===== config.mk =====
export PLATFORM = asap7
export DESIGN_NAME = m_lsu
export DESIGN_NICKNAME = d
export VERILOG_FILES = /design/src/rtl/m_lsu_pkg.sv /design/src/rtl/m_lsu_ext.sv /design/src/rtl/m_lsu.sv
export SDC_FILE = /design/constraint.sdc
export NUM_CORES = 1
export LEC_CHECK = 0
export BUFFER_PORTS_ARGS = -buffer_cell BUFx2_ASAP7_75t_R
export CORE_AREA = 1 1 13.8 14
export CORNER = TC
export CTS_CLUSTER_DIAMETER = 20
export DETAILED_ROUTE_END_ITERATION = 16
export DIE_AREA = 0 0 14.8 15
export HOLD_SLACK_MARGIN = 6.0
export PLACE_DENSITY = 0.86
export SYNTH_ARGS = -nofsm -noshare
export SYNTH_HDL_FRONTEND = slang
export SYNTH_SLANG_ARGS = --single-unit

===== constraint.sdc =====
# times in ps, capacitances in fF
create_clock -name clk -period 410 [get_ports clk]
set_input_delay 0 -clock clk [delete_from_list [all_inputs] [get_ports clk]]
set_output_delay 0 -clock clk [all_outputs]
set_load 10 [all_outputs]

===== src/rtl/m_lsu_pkg.sv =====
// rtl/m_lsu_pkg.sv - shared constants and types for the M-stage load/store unit
package m_lsu_pkg;

    localparam int          LSU_TIMEOUT = 16;
    localparam int          LSU_CNT_W   = 5;
    localparam logic [31:0] LSU_DM_TOP  = 32'h0000_2FFF;

    // Timer/IRQ bridge window and its read-only COUNT registers
    localparam logic [31:0] IO_BASE     = 32'h0000_7F00;
    localparam logic [31:0] IO_TOP      = 32'h0000_7F23;
    localparam logic [31:0] TMR0_COUNT  = 32'h0000_7F08;
    localparam logic [31:0] TMR1_COUNT  = 32'h0000_7F18;

    localparam logic [1:0]  ST_IDLE     = 2'd0;
    localparam logic [1:0]  ST_BUSY     = 2'd1;
    localparam logic [1:0]  ST_DONE     = 2'd2;

    localparam logic [4:0]  EXC_NONE    = 5'd0;
    localparam logic [4:0]  EXC_ADEL    = 5'd4;
    localparam logic [4:0]  EXC_ADES    = 5'd5;

    localparam logic [1:0]  SZ_BYTE     = 2'd0;
    localparam logic [1:0]  SZ_HALF     = 2'd1;

    // Everything the load extender needs, latched when the access issues
    typedef struct packed {
        logic [1:0] size;
        logic       sgn;
        logic [1:0] lo;
    } ld_fmt_t;

endpackage


===== src/rtl/m_lsu_ext.sv =====
// rtl/m_lsu_ext.sv - load data lane select and sign/zero extension
module m_lsu_ext
    import m_lsu_pkg::*;
(
    input  logic [31:0] i_rdata,
    input  logic [1:0]  i_size,
    input  logic        i_signed,
    input  logic [1:0]  i_lo,
    output logic [31:0] o_data
);

    logic [7:0]  w_byte;
    logic [15:0] w_half;

    assign w_byte = i_rdata[{i_lo, 3'b000} +: 8];
    assign w_half = i_lo[1] ? i_rdata[31:16] : i_rdata[15:0];

    // Pick the addressed lane and extend; size 2 (and the unused 3) pass the word through
    always_comb begin
        o_data = i_rdata;
        case (i_size)
            SZ_BYTE: o_data = {{24{i_signed & w_byte[7]}}, w_byte};
            SZ_HALF: o_data = {{16{i_signed & w_half[15]}}, w_half};
            default: o_data = i_rdata;
        endcase
    end

endmodule


===== src/rtl/m_lsu.sv =====
// rtl/m_lsu.sv - M-stage load/store unit with bus handshake, stall and address exceptions
module m_lsu
    import m_lsu_pkg::*;
#(
    parameter int          TIMEOUT = LSU_TIMEOUT,
    parameter logic [31:0] DM_TOP  = LSU_DM_TOP,
    parameter int          CNT_W   = LSU_CNT_W
) (
    input  logic        clk,
    input  logic        reset,
    input  logic        M_ld,
    input  logic        M_st,
    input  logic [1:0]  M_size,
    input  logic        M_ld_signed,
    input  logic [31:0] M_addr,
    input  logic [31:0] M_wdata,
    input  logic        M_flush,
    input  logic        M_hold,
    output logic        bus_req,
    output logic        bus_we,
    output logic [31:0] bus_addr,
    output logic [3:0]  bus_be,
    output logic [31:0] bus_wdata,
    input  logic        bus_ready,
    input  logic [31:0] bus_rdata,
    output logic [31:0] M_DMRD,
    output logic        M_lsu_stall,
    output logic        M_exc,
    output logic [4:0]  M_exc_code
);

    logic [1:0]       r_state;
    logic [CNT_W-1:0] r_cnt;
    logic             r_we;
    logic [31:0]      r_addr;
    logic [3:0]       r_be;
    logic [31:0]      r_wdata;
    logic [31:0]      r_rdata;
    ld_fmt_t          r_fmt;
    logic             r_tmo;

    logic        w_acc;
    logic        w_store;
    logic        w_misalign;
    logic        w_in_dm;
    logic        w_in_io;
    logic        w_fault;
    logic        w_idle;
    logic        w_exc_idle;
    logic        w_issue;
    logic        w_last;
    logic        w_exc_done;
    logic [3:0]  w_be;
    logic [31:0] w_wdata;

    // A load wins if both strobes are ever seen together
    assign w_acc      = M_ld | M_st;
    assign w_store    = M_st & ~M_ld;
    assign w_idle     = (r_state == ST_IDLE);

    // Size 3 is treated like a word so it can never slip through unaligned
    assign w_misalign = ((M_size == SZ_HALF) & M_addr[0]) | (M_size[1] & (|M_addr[1:0]));
    assign w_in_dm    = (M_addr <= DM_TOP);
    assign w_in_io    = (M_addr >= IO_BASE) & (M_addr <= IO_TOP);

    // The bridge only takes whole words, and its COUNT registers are read-only
    assign w_fault    = w_misalign
                      | ~(w_in_dm | w_in_io)
                      | (w_in_io & ~M_size[1])
                      | (w_store & ((M_addr == TMR0_COUNT) | (M_addr == TMR1_COUNT)));

    // The exception is not gated by M_flush: CP0 derives the flush from it
    assign w_exc_idle = w_idle & w_acc & w_fault;
    assign w_issue    = w_idle & w_acc & ~w_fault & ~M_flush;
    assign w_last     = (r_cnt == CNT_W'(TIMEOUT - 1));
    assign w_exc_done = (r_state == ST_DONE) & r_tmo;

    // Store lane steering: replicate the datum across the word, enable only its lanes
    always_comb begin
        w_be    = 4'b1111;
        w_wdata = M_wdata;
        case (M_size)
            SZ_BYTE: begin
                w_be    = 4'b0001 << M_addr[1:0];
                w_wdata = {4{M_wdata[7:0]}};
            end
            SZ_HALF: begin
                w_be    = M_addr[1] ? 4'b1100 : 4'b0011;
                w_wdata = {2{M_wdata[15:0]}};
            end
            default: begin
                w_be    = 4'b1111;
                w_wdata = M_wdata;
            end
        endcase
    end

    // Access sequencer: issue from IDLE, wait for ready or timeout, report in DONE
    always_ff @(posedge clk) begin
        if (reset) begin
            r_state <= ST_IDLE;
            r_cnt   <= '0;
            r_we    <= 1'b0;
            r_addr  <= '0;
            r_be    <= '0;
            r_wdata <= '0;
            r_rdata <= '0;
            r_fmt   <= '0;
            r_tmo   <= 1'b0;
        end else begin
            case (r_state)
                ST_IDLE: begin
                    if (w_issue) begin
                        r_state    <= ST_BUSY;
                        r_cnt      <= '0;
                        r_we       <= w_store;
                        r_addr     <= {M_addr[31:2], 2'b00};
                        r_be       <= w_store ? w_be : 4'b0000;
                        r_wdata    <= w_wdata;
                        r_fmt.size <= M_size;
                        r_fmt.sgn  <= M_ld_signed;
                        r_fmt.lo   <= M_addr[1:0];
                        r_tmo      <= 1'b0;
                    end
                end
                ST_BUSY: begin
                    r_cnt <= r_cnt + CNT_W'(1);
                    if (bus_ready) begin
                        r_rdata <= bus_rdata;
                        r_state <= ST_DONE;
                    end else if (w_last) begin
                        r_tmo   <= 1'b1;
                        r_state <= ST_DONE;
                    end
                end
                ST_DONE: begin
                    if (!M_hold) begin
                        r_state <= ST_IDLE;
                    end
                end
                default: r_state <= ST_IDLE;
            endcase
        end
    end

    m_lsu_ext u_ext (
        .i_rdata  (r_rdata),
        .i_size   (r_fmt.size),
        .i_signed (r_fmt.sgn),
        .i_lo     (r_fmt.lo),
        .o_data   (M_DMRD)
    );

    assign bus_req     = (r_state == ST_BUSY);
    assign bus_we      = r_we;
    assign bus_addr    = r_addr;
    assign bus_be      = r_be;
    assign bus_wdata   = r_wdata;
    assign M_lsu_stall = w_issue | (r_state == ST_BUSY);
    assign M_exc       = w_exc_idle | w_exc_done;
    assign M_exc_code  = w_exc_idle ? (w_store ? EXC_ADES : EXC_ADEL)
                       : w_exc_done ? (r_we ? EXC_ADES : EXC_ADEL)
                       : EXC_NONE;

endmodule


### Word level (Yosys, flattened, before mapping)

Index checks and enable logic that the tools add are counted.
W data, S select, Z words.

| cells by class | value |
|---|---|
| add/sub/neg operators | 1 |
| $lt $le $gt $ge | 3 |
| equality and inequality tests | 12 |
| shift operators | 2 |
| muxes and demuxes | 21 |
| bitwise logic cells | 27 |
| reductions and logical operators | 10 |

Operators by type and width:

| kind | count |
|---|---|
| $pmux W32 S2 | 2 |
| $eq A32 B15 Y1 const B | 2 |
| $ge A32 B15 Y1 const B | 1 |
| $le A32 B14 Y1 const B | 1 |
| $le A32 B15 Y1 const B | 1 |
| $shiftx A32 B6 Y8 | 1 |
| $mux W16 | 1 |
| $and A1 B1 Y1 | 13 |
| $pmux W5 S2 | 1 |
| $or A1 B1 Y1 | 9 |
| $mux W2 | 4 |
| $mux W4 | 2 |
| $pmux W4 S2 | 1 |
| $eq A2 B1 Y1 const B | 3 |
| $logic_not A2 Y1 | 3 |
| $mux W3 | 2 |
| $pmux W2 S3 | 1 |
| $reduce_and A2 Y1 | 3 |
| $add A5 B1 Y5 const B | 1 |
| $eq A5 B4 Y1 const B | 1 |
| $mux W1 | 5 |
| $mux W5 | 1 |
| $not A1 Y1 | 5 |
| $ne A2 B1 Y1 const B | 2 |
| other kinds (9) | 10 |

| word-level totals | value |
|---|---|
| bits in registers | 112 |
| input port bits | 106 |
| output and inout bits | 109 |
| logic and storage cells | 87 |

### Longest topological paths before layout

Gate-level depths: netlist (run 1).

| logic depth | value |
|---|---|
| depth after elaboration | 12 |
| mapped depth | 9 |
| gate-level depth less buffers | 6 |

### By module

A second synthesis (run 1) with hierarchy kept.

| second synthesis, totals | value |
|---|---|
| cell total of the unflattened synthesis | 711 |
| area total of the unflattened synthesis | 86.634 µm² |

Modules (own cells, without submodules):

| module | times used | cells an instance | area an instance (µm²) | sequential area each (µm²) |
|---|---|---|---|---|
| m_lsu | 1 | 629 | 77.026 | 32.659 |
| m_lsu_ext | 1 | 82 | 9.608 | 0.000 |

### Worst setup path after synthesis (run 1)

OpenSTA, ideal clock, no wires.

| timing | value |
|---|---|
| path type | input to output |
| start point | input port M_size[0] |
| end point | output port M_exc_code[2] |
| data arrival time | 311.0 ps |
| required time | 410.0 ps |
| path slack | 99.0 ps |
| stages on the path | 9 |
| path buffers | 4 |
| cell sequence | BUFx4f > OA21x2 > OR4x1 > OR2x2 > BUFx6f > BUFx12f > OR3x1 > AO32x1 > BUFx2 |

| on the way | value |
|---|---|
| longest elaborated chain between the ends | 8 |

Ends and longest elaborated chain:

| item | line | text |
|---|---|---|
| start, declared | m_lsu.sv:13 | `input logic [1:0] M_size,` |
| $eq A2 B1 Y1 | m_lsu.sv:62 | `assign w_misalign = ((M_size == SZ_HALF) & M_addr[0]) \| (M_size[1] & (\|M_addr[1:0]));` |
| $and A1 B1 Y1 | m_lsu.sv:62 |  |
| $or A1 B1 Y1 | m_lsu.sv:62 |  |
| $or A1 B1 Y1 | m_lsu.sv:68 | `\| ~(w_in_dm \| w_in_io)` |
| $or A1 B1 Y1 | m_lsu.sv:69 | `\| (w_in_io & ~M_size[1])` |
| $or A1 B1 Y1 | m_lsu.sv:70 | `\| (w_store & ((M_addr == TMR0_COUNT) \| (M_addr == TMR1_COUNT)));` |
| $and A1 B1 Y1 | m_lsu.sv:73 | `assign w_exc_idle = w_idle & w_acc & w_fault;` |
| $mux W3 | m_lsu.sv:161 | `assign M_exc_code = w_exc_idle ? (w_store ? EXC_ADES : EXC_ADEL)` |
| end, declared | m_lsu.sv:29 | `output logic [4:0] M_exc_code` |

Every way passes these cells.

### Worst setup path in the final report (run 1)

| timing | value |
|---|---|
| start point | register r_fmt[1] in the netlist's numbering |
| end point | output port M_DMRD[20] |

| on the way | value |
|---|---|
| longest elaborated chain between the ends | 3 |
| elaborated cells between the ends (all ways) | 5 |
| classes of those cells | shift (1); mux (2); bitwise (2) |

Ends and longest elaborated chain:

| item | line | text |
|---|---|---|
| start, declared | m_lsu.sv:39 | `ld_fmt_t r_fmt;` |
| $shiftx A32 B6 Y8 or $mux W16 (tied branches) | m_lsu_ext.sv:15, m_lsu_ext.sv:16 |  |
| $and A1 B1 Y1, on equally long branches | m_lsu_ext.sv:22, m_lsu_ext.sv:23 |  |
| $pmux W32 S2 (*) | m_lsu_ext.sv:21 | `case (i_size)` |
| end, declared | m_lsu.sv:26 | `output logic [31:0] M_DMRD,` |

Every way passes the cells marked *; elsewhere a longest branch is shown, timed or not.

==> results.tsv, run 1 <==
stage	metric	value	unit
place	dpl cells	965	
place	post-DP HPWL	1640	µm
floorplanning	die area	222	µm²
hold_path	hold path startpoint	M_wdata[15]	
synthesis	Synth Cell Area	90.6	µm²
drt	ANT nets after route	0	
cts	Skew-Pair Late Insertion Delay	69	ps
drt	DRC	0	
pwr	switching share of total power	26.7	%
setup_path	CP bufs+invs	2	
floorplanning	Die X	14.8	µm
pwr	clock share of power	32.9	%
drt	wl on M2	763	µm
timing	fin crit share	94.4	%
pwr	Static Leak	123	nW
timing	final setup vio count	0	
timing	Clock Skews	4.88	ps
cts	Clock transition at path regs	33	ps
layout	most common cell after layout, fill and taps aside	BUFx2	
cts	clock root buffer	BUFx4	
timing	slew at the pin closest to its max-slew limit	128	ps
cts	CTS sink cnt	112	
synthesis	Synth top area share	36.0	%
layout	fin util	75.8	%
synthesis	largest cells by area after synthesis	DFFHQNx1, OA211x2, INVx1	
hold_path	Hold Path Class	in -> reg	
drt	wire length per cell	2.23	µm
grt	all-layer global routing usage	14.1	%
synthesis	Avg Synthesized Cell Area	0.127	µm²
layout	fin nets	1203	
layout	Filler cells	716	
layout	share of layout cells above drive strength 1	56.7	%
pwr	Cell Int Power	0.448	mW
floorplanning	Die Y-Extent	15	µm
setup_path	CP Capture Type	output pin	
layout	FF+latch area	32.7	µm²
synthesis	warnings from Yosys	1	
floorplanning	IO Pins	215	
grt	first-pass GRT wire length	3990	µm
setup_path	Slowest-stage cell, CP	DFFHQNx2	
timing	Peak Freq	2.58	GHz
floorplanning	number of cell rows	47	
grt	global route total overflow	0	
cts	CTS tree	done	
cts	CTS HTree Levels	3	
layout	n_diodes	0	
synthesis	Synth Flop Type	DFFHQNx1	
setup_path	Crit Path Max Fanout	16	
cts	Num CTS Buffers	9	
setup_path	reg2reg end	bus_wdata[18]	
cts	worst-case clock buffer depth	2	
place	buffers added on ports	209	
layout	Area growth, synth to finish	35.3	%
synthesis	Mapped Cells	711	
timing	Pins Over Slew Limit	0	
setup_path	crit path capture	M_DMRD[20]	
drt	Via density	7.35	
setup_path	CP max stage delay	89	ps
drt	final WL	2660	µm
timing	setup TNS	0	ps
grt	largest net degree at the start of global routing	50	
drt	DR WL M4	380	µm
setup_path	critical-path cell list	NAND2x1, OA211x2, OA211x2, OAI21x1, BUFx3, OAI21x1, BUFx2	
setup_path	cell family with most CP delay	compound AO/OA/AOI/OAI gates	
setup_path	Worst setup SP type	flip-flop	
drt	WL M3	1370	µm
setup_path	CP Depth	7	
timing	RSZ-0062 raised after global routing	no	
synthesis	Synth Register Bits	112	
pwr	NetSw	0.163	mW
setup_path	flop2flop setup slack	56	ps
layout	post-route non-filler standard cell count	1196	
setup_path	Critical Path RT	410	ps
setup_path	Worst R2R Start	r_state[0]	
drt	DRT iter0 DRCs	299	
synthesis	post-synthesis sequential area ratio	36.0	%
setup_path	Worst R2R Path Depth	7	
setup_path	CP Class	reg -> out	
floorplanning	initial core utilization	56.0	%
drt	routed vias	8796	
timing	Final Hold Viols	0	
run_status	status	finished clean	
floorplanning	core area	162	µm²
grt	vias in the first global route	8111	
synthesis	leading area contributor after synthesis	DFFHQNx1	
drt	Pre-antenna DRT Iters	5	
synthesis	Async S/R FF share, synth	0	%
synthesis	Yosys cell types	37	
layout	most frequent cells in the layout	BUFx2, INVx1, DFFHQNx1	
pwr	P per Cell Area	4990	nW/µm²
run	max-cap violation count	0	
timing	slew margin rel.	60.0	%
pwr	Peak VDD IR	2.47	mV
layout	area of the multi-input gates	46.8	µm²
place	Final GP Congestion	0.611	
setup_path	worst setup path start	r_fmt[1]	
setup_path	critical path arrival	387	ps
timing	fin crit period	387	ps
pwr	Comb power frac	14.8	%
pwr	register share of total power	52.4	%
timing	worst hold slack	7.69	ps
tightest hold or removal path: stages:
cell and delay (ps):
BUFx2 15, BUFx2 18, AO221x1 23, AND4x1 16, OA21x2 22
cell usage after synthesis (all sizes together), types with 2 or more instances:
library cell,number
AND3,9
AND5,2
INV,121
DFFHQN,112
AO221,18
NAND2,20
OR4,20
AO21,41
NOR2,28
BUF,70
OR2,3
OA211,70
AO222,5
AO31,11
AO32,2
OA31,17
OR5,28
OAI21,18
XNOR2,2
NAND3,2
OA21,32
OR3,10
AND2,23
AND4,20
AOI21,17
OAI22,2
NOR3,3
per-stage QoR:
| stage | area [µm²] | setup slack, ps | total power [mW] |
|---|---|---|---|
| 6_report | 123 | 22.8 | 0.612 |
| 5_1_grt | 123 | 13.7 | 0.622 |
| 4_1_cts | 121 | 14.6 | 0.605 |
| 3_5_place_dp | 105 | 86.2 | 0.395 |
| 3_3_place_gp | 105 | 90.9 | 0.395 |
| 2_1_floorplan | 90.8 | 99.0 | 0.375 |
worst min path at each step:
stage | endpoint | slack [ps] | cells after the start
finish | bus_wdata[31] | 8 | 5
global route | bus_wdata[31] | 6 | 5
CTS | bus_wdata[30] | -8 | 4
detailed placement | r_rdata[19] | 36 | 2
global placement | r_rdata[25] | 36 | 2
floorplan | r_rdata[10] | 19 | 1
timing repair:
item / in CTS / in global routing
hold endpoints to repair: 85 / 15
gates resized for setup: 0 / 1
hold buffers: 198 / 17
setup buffers: 0 / 0
setup endpoints to repair: 0 / 8
layer usage:
| layer | up-vias | GRT usage [%] | share of wire [%] |
|---|---|---|---|
| M7 | - | 0 | 0 |
| M6 | 0 | 0 | 0 |
| M5 | 0 | 5.73 | 5.6 |
| M4 | 181 | 4.84 | 14 |
| M3 | 915 | 30.3 | 51 |
| M2 | 4395 | 27.4 | 29 |
| M1 | 3305 | - | - |
power groups by stage:
stage | Sequential, mW | Clock (mW) | Combinational (mW)
after floorplan | 0.335 | 0 | 0.0401
after global placement | 0.335 | 0 | 0.0597
after detailed placement | 0.335 | 0 | 0.0601
after CTS | 0.320 | 0.200 | 0.0844
after global routing | 0.320 | 0.209 | 0.0929
final | 0.320 | 0.201 | 0.0903
area by class of cell:
type                       instances  area share (%)
clock buffer                      11            1.27
clock inverter                     5           0.606
inverter                         121            4.35
multi-input combinational        407            38.2
sequential                       112            26.7
tap                               94            2.24
tie                                5           0.178
timing repair buffer             441            26.5
registers in the layout, indices dropped and copies added (netlist names):
| signal | cells |
|---|---|
| bus_wdata | 32 |
| r_rdata | 32 |
| bus_addr | 30 |
| r_cnt | 5 |
| r_fmt | 5 |
| bus_be | 4 |
| r_state | 2 |
| bus_we | 1 |
| r_tmo | 1 |
cell families (layout without fill, tap and decap cells):
logic type	count (synthesis)	after routing	share of synthesized area (%)
simple gates	168	168	18.2
xor+xnor	2	2	0.354
compound gates	237	237	33.1
flops	112	112	36.0
buf+inv	191	578	12.2
other cells	1	5	0.0483
Note: power is estimated with default switching activity, not from simulation.
==> run 2: changes to the inputs <==
--- a/config.mk
+++ b/config.mk
@@ -8,6 +8,7 @@
 export BUFFER_PORTS_ARGS = -buffer_cell BUFx2_ASAP7_75t_R
 export CORE_AREA = 1 1 13.8 14
 export CORNER = TC
+export CTS_BUF_LIST = BUFx16f_ASAP7_75t_R
 export CTS_CLUSTER_DIAMETER = 20
 export DETAILED_ROUTE_END_ITERATION = 16
 export DIE_AREA = 0 0 14.8 15
==> results.tsv, run 2 (synthesized netlist as in run 1, its figures left out) <==
stage	metric	value	unit	change
run_status	status	finished clean		
setup_path	CP Class	reg -> out		
drt	ANT nets after route	0		unchanged
grt	global route total overflow	0		unchanged
timing	setup TNS	0	ps	unchanged
cts	Clock transition at path regs	14	ps	-19 ps
cts	clock root buffer	BUFx16f		
place	pre-CTS WS	86.2	ps	unchanged
timing	fin crit period	376	ps	-11.7 ps
setup_path	Critical Path RT	410	ps	about the same
pwr	Static Leak	114	nW	-7.1%
layout	most common cell after layout, fill and taps aside	BUFx2		
timing	slew at the pin closest to its max-slew limit	128	ps	-0.00786 ps
drt	final WL	2350	µm	-12%
layout	share of layout cells above drive strength 1	51.2	%	-5.5 points
floorplanning	die area	222	µm²	unchanged
grt	all-layer global routing usage	12.6	%	-1.4 points
cts	Skew-Pair Late Insertion Delay	50	ps	-20 ps
layout	area of the multi-input gates	46.8	µm²	unchanged
timing	RSZ-0062 raised after global routing	no		
pwr	register share of total power	45.7	%	-6.7 points
timing	final setup margin	34.4	ps	+11.7 ps
layout	most frequent cells in the layout	BUFx2, INVx1, DFFHQNx1		
timing	fin crit share	91.6	%	-2.8 points
place	post-DP HPWL	1640	µm	unchanged
timing	Pins Over Slew Limit	0		unchanged
setup_path	Worst setup SP type	flip-flop		
timing	Peak Freq	2.66	GHz	+3.1%
timing	final setup vio count	0		unchanged
floorplanning	IO Pins	215		unchanged
timing	worst hold slack	6.94	ps	-0.752 ps
floorplanning	Die Y-Extent	15	µm	unchanged
hold_path	Hold Path Class	in -> reg		
place	Final GP Congestion	0.611		unchanged
layout	FF+latch area	32.7	µm²	about the same
layout	fin util	71.3	%	-4.5 points
cts	CTS HTree Levels	3		unchanged
pwr	Peak VDD IR	2.73	mV	+11%
floorplanning	number of cell rows	47		unchanged
floorplanning	Die X	14.8	µm	unchanged
setup_path	CP max stage delay	96	ps	+7 ps
timing	Clock Skews	4.14	ps	-0.744 ps
layout	n_diodes	0		unchanged
place	buffers added on ports	209		unchanged
layout	fin nets	1080		-10%
setup_path	critical path arrival	376	ps	-12 ps
floorplanning	initial core utilization	56.0	%	unchanged
grt	first-pass GRT wire length	3630	µm	-8.9%
cts	Num CTS Buffers	9		unchanged
grt	vias in the first global route	7505		-7.5%
floorplanning	core area	162	µm²	unchanged
setup_path	CP Capture Type	output pin		
drt	routed vias	8028		-8.7%
pwr	NetSw	0.174	mW	+6.7%
grt	largest net degree at the start of global routing	50		unchanged
pwr	Cell Int Power	0.538	mW	+20%
setup_path	CP bufs+invs	2		unchanged
layout	Filler cells	796		+11%
timing	Final Hold Viols	0		unchanged
drt	DRC	0		unchanged
pwr	switching share of total power	24.5	%	-2.2 points
pwr	Comb power frac	10.8	%	-4.0 points
timing	slew margin rel.	60.0	%	about the same
drt	wire length per cell	2.19	µm	-1.8%
setup_path	critical-path cell list	NAND2x1, OA211x2, OA211x2, OAI21x1, BUFx3, OAI21x1, BUFx2		
cts	worst-case clock buffer depth	2		unchanged
run	max-cap violation count	0		unchanged
layout	Area growth, synth to finish	27.3	%	
setup_path	cell family with most CP delay	compound AO/OA/AOI/OAI gates		
layout	post-route non-filler standard cell count	1073		-10%
pwr	clock share of power	43.6	%	+11 points
setup_path	Crit Path Max Fanout	16		unchanged
drt	DRT iter0 DRCs	283		-5.4%
pwr	P per Cell Area	6180	nW/µm²	+24%
cts	CTS tree	done		
setup_path	Slowest-stage cell, CP	DFFHQNx1		
place	dpl cells	965		unchanged
cts	CTS sink cnt	112		unchanged
drt	Pre-antenna DRT Iters	4		-1
drt	Via density	7.48		+1.7%
## run 2: cell count changes in the layout (fill, tap and decap cells not counted)
cell / before / now
BUFx10: 1 / 0
BUFx16f: 0 / 10
BUFx2: 424 / 301
BUFx24: 1 / 0
BUFx4: 9 / 0
DFFHQNx1: 111 / 112
DFFHQNx2: 1 / 0
INVx2: 1 / 2
## run 2: cell type report
class	count	share of cell area [%]
Sequential cell	112	28.3
Clock buffer	10	2.78
Multi-Input combinational cell	407	40.6
Clock inverter	6	0.695
Tie cell	5	0.190
Tap cell	94	2.38
Timing Repair Buffer	318	20.4
Inverter	121	4.63
## run 2: power groups by stage
stage	combinational [mW]	sequential [mW]	clock (mW)
3_5_place_dp	0.0601	0.335	0
6_report	0.0767	0.325	0.310
2_1_floorplan	0.0401	0.335	0
3_3_place_gp	0.0597	0.335	0
4_1_cts	0.0755	0.326	0.312
5_1_grt	0.0794	0.325	0.321
## run 2: timing repair
item | CTS | global route
hold endpoints to repair | 49 | 0
gates resized for setup | 0 | 0
setup buffers | 0 | 0
hold buffers | 92 | 0
## run 2: worst min-delay path: stages
cell and delay, ps:
BUFx2 15, BUFx2 17, AND3x1 15, OA21x2 22
## run 2: per-layer routing
layer	GRT usage, %	routed length (µm)	vias to the layer above
M4	4.70	357	134
M5	4.70	121	0
M1	-	-	3059
M7	0	0	-
M3	25.9	1140	768
M2	26.3	727	4067
M6	0	0	0
## run 2: per-stage QoR
stage	power (mW)	area, µm²
after floorplan	0.375	90.8
after global placement	0.395	105
after detailed placement	0.395	105
after CTS	0.713	115
after global routing	0.725	115
final	0.712	115
## run 2: worst paths after layout
| kind | depth (start not counted) | to | slack (ps) | startpoint |
|---|---|---|---|---|
| min reg2reg | 1 | bus_addr[22] | 55 | bus_addr[22] |
| min | 4 | r_state[1] | 7 | M_hold |
| max | 7 | M_DMRD[19] | 34 | r_fmt[1] |
| max reg2reg | 7 | bus_wdata[18] | 61 | r_state[0] |
==> run 3: changes to the inputs <==
--- a/config.mk
+++ b/config.mk
@@ -6,14 +6,16 @@
 export NUM_CORES = 1
 export LEC_CHECK = 0
 export BUFFER_PORTS_ARGS = -buffer_cell BUFx2_ASAP7_75t_R
-export CORE_AREA = 1 1 13.8 14
+export CORE_AREA = 1 1 13.5 13.7
 export CORNER = TC
 export CTS_BUF_LIST = BUFx16f_ASAP7_75t_R
 export CTS_CLUSTER_DIAMETER = 20
 export DETAILED_ROUTE_END_ITERATION = 16
-export DIE_AREA = 0 0 14.8 15
+export DIE_AREA = 0 0 14.5 14.7
 export HOLD_SLACK_MARGIN = 6.0
 export PLACE_DENSITY = 0.86
 export SYNTH_ARGS = -nofsm -noshare
 export SYNTH_HDL_FRONTEND = slang
+export SYNTH_HIERARCHICAL = 1
+export SYNTH_MINIMUM_KEEP_SIZE = 0
 export SYNTH_SLANG_ARGS = --single-unit
==> results.tsv, run 3 <==
stage	metric	value	unit	change
synthesis	Synth Register Bits	112		unchanged
synthesis	Synth top area share	37.7	%	+1.7 points
setup_path	critical-path cell list	INVx1, INVx2, AO21x1, AO32x2, AO222x2, BUFx2		
cts	clock root buffer	BUFx16f		
synthesis	cell types with the highest counts after synthesis	INVx1, DFFHQNx1, AND2x2		
setup_path	Worst setup SP type	flip-flop		
run_status	status	finished clean		
layout	Filler cells	764		-4.0%
setup_path	cell family with most CP delay	compound AO/OA/AOI/OAI gates		
setup_path	CP bufs+invs	3		+1
grt	all-layer global routing usage	11.6	%	-1.0 points
synthesis	largest cells by area after synthesis	DFFHQNx1, AND2x2, OA21x2		
setup_path	CP max stage delay	68	ps	-28 ps
grt	first-pass GRT wire length	3230	µm	-11%
synthesis	leading area contributor after synthesis	DFFHQNx1		
pwr	Static Leak	118	nW	+3.4%
cts	CTS tree	done		
synthesis	Synth Cell Area	86.6	µm²	-4.4%
floorplanning	core area	155	µm²	-4.2%
drt	Pre-antenna DRT Iters	4		unchanged
pwr	Peak VDD IR	3.07	mV	+12%
timing	slew margin rel.	53.5	%	-6.6 points
place	dpl cells	969		+0.41%
timing	RSZ-0062 raised after global routing	no		
floorplanning	die area	213	µm²	-4.0%
drt	Via density	6.83		-8.7%
cts	CTS sink cnt	112		unchanged
pwr	P per Cell Area	6390	nW/µm²	+3.5%
drt	wire length per cell	1.90	µm	-13%
synthesis	Async S/R FF share, synth	0	%	unchanged
synthesis	count leader, synth	INVx1		
cts	worst-case clock buffer depth	2		unchanged
synthesis	post-synthesis sequential area ratio	37.7	%	+1.7 points
floorplanning	Die Y-Extent	14.7	µm	-2.0%
timing	Peak Freq	2.61	GHz	-1.8%
setup_path	Slowest-stage cell, CP	AO32x2		
layout	most common cell after layout, fill and taps aside	BUFx2		
floorplanning	number of cell rows	46		-2.1%
cts	Skew-Pair Late Insertion Delay	49	ps	about the same
floorplanning	IO Pins	215		unchanged
layout	most frequent cells in the layout	BUFx2, INVx1, DFFHQNx1		
cts	Num CTS Buffers	9		unchanged
timing	setup TNS	0	ps	unchanged
cts	CTS HTree Levels	3		unchanged
drt	final WL	2050	µm	-13%
grt	largest net degree at the start of global routing	61		+22%
grt	global route total overflow	0		unchanged
layout	fin nets	1085		+0.46%
place	post-DP HPWL	1460	µm	-11%
layout	post-route non-filler standard cell count	1076		+0.28%
setup_path	CP Capture Type	output pin		
floorplanning	Die X	14.5	µm	-2.0%
setup_path	CP Class	reg -> out		
layout	Area growth, synth to finish	28.1	%	
setup_path	Crit Path Max Fanout	25		+9
cts	Clock transition at path regs	13	ps	about the same
synthesis	Avg Synthesized Cell Area	0.122	µm²	-4.4%
timing	Clock Skews	3.85	ps	-0.293 ps
timing	slew at the pin closest to its max-slew limit	149	ps	+21.0 ps
drt	routed vias	7352		-8.4%
setup_path	critical path arrival	382	ps	+7 ps
synthesis	Synth Flop Type	DFFHQNx1		
run	max-cap violation count	0		unchanged
drt	ANT nets after route	0		unchanged
setup_path	Critical Path RT	410	ps	about the same
drt	DRT iter0 DRCs	217		-23%
drt	DRC	0		unchanged
place	pre-CTS WS	72.7	ps	-13.5 ps
timing	final setup vio count	0		unchanged
place	buffers added on ports	209		unchanged
layout	n_diodes	0		unchanged
timing	Pins Over Slew Limit	0		unchanged
synthesis	Yosys cell types	35		-5.4%
layout	share of layout cells above drive strength 1	54.9	%	+3.7 points
timing	final setup margin	27.5	ps	-6.93 ps
synthesis	Mapped Cells	711		unchanged
floorplanning	initial core utilization	55.9	%	-0.11 points
synthesis	warnings from Yosys	33		+32
timing	fin crit share	93.3	%	+1.7 points
timing	fin crit period	382	ps	+6.93 ps
place	Final GP Congestion	0.580		-5.1%
hold_path	Hold Path Class	in -> reg		
timing	Final Hold Viols	0		unchanged
grt	vias in the first global route	6987		-6.9%
[run 3: cell types whose count changed after synthesis, moves of 27 or more]
cell | previous run | this run
NOR2x1 | 28 | 73
OR5x1 | 28 | 0
OA211x2 | 70 | 37
AND2x2 | 23 | 82
OA21x2 | 32 | 63
AO21x1 | 41 | 68
[run 3: cells by family (layout without fill, tap and decap cells)]
| kind of cell | after synthesis | in the layout | share of synthesized area (%) |
|---|---|---|---|
| other | 1 | 5 | 0.0505 |
| AO/OA/AOI/OAI | 220 | 220 | 28.5 |
| AND/OR/NAND/NOR | 198 | 198 | 20.8 |
| buffers and inverters | 178 | 447 | 12.6 |
| XOR/XNOR | 2 | 2 | 0.370 |
| flip-flops | 112 | 112 | 37.7 |
[run 3: timing repair]
item,4_1_cts,5_1_grt
hold endpoints to repair,59,0
endpoints found under the setup margin,0,1
setup buffers,0,0
hold buffers,91,0
resized for setup,0,1
[run 3: metal layers]
layer / wire, µm / vias up / track usage, %
M1: - / 2889 / -
M5: 145 / 0 / 5.55
M6: 0 / 0 / 0
M2: 691 / 3718 / 24.7
M7: 0 / - / 0
M4: 291 / 152 / 5.19
M3: 918 / 593 / 21.6
[run 3: final cells by class]
class / count / area (µm²) / area share [%]
Clock buffer: 11 / 3.53 / 3.18
Clock inverter: 5 / 0.627 / 0.565
Inverter: 122 / 5.37 / 4.84
Multi-Input combinational cell: 420 / 43.1 / 38.8
Sequential cell: 112 / 32.7 / 29.4
Tap cell: 92 / 2.68 / 2.42
Tie cell: 5 / 0.219 / 0.197
Timing Repair Buffer: 309 / 22.8 / 20.6
[run 3: per-stage QoR]
stage | instance area [µm²] | hold slack (ps) | util [%] | power [mW]
6_report | 111 | 8.34 | 71.6 | 0.709
3_3_place_gp | 100 | 24.0 | 64.7 | 0.385
4_1_cts | 111 | 6.58 | 71.6 | 0.712
5_1_grt | 111 | 7.56 | 71.6 | 0.723
2_1_floorplan | 86.8 | -5.29 | - | 0.367
3_5_place_dp | 100 | 24.2 | 64.7 | 0.385
[run 3: final timing paths]
check	to	slack, ps	start	depth (start not counted)
worst max-delay path	M_DMRD[15]	28	r_fmt[1]	6
worst min register to register	bus_addr[31]	55	bus_addr[31]	1
worst min-delay path	r_tmo	8	reset	4
worst max register to register	r_cnt[1]	72	r_state[0]	7
[run 3: tightest hold or removal path, delay by kind of cell]
kind / cells / cell delay (ps)
buf+inv: 3 / 57
simple gates: 1 / 12
[run 3: report_power, final]
| group | total (mW) | internal (mW) | leakage, nW | switching, mW |
|---|---|---|---|---|
| clock network | 0.318 | 0.190 | 6.09 | 0.129 |
| registers | 0.326 | 0.326 | 24.5 | 0.0000000961 |
| logic | 0.0653 | 0.0344 | 87.7 | 0.0308 |
| total | 0.709 | 0.550 | 118 | 0.159 |
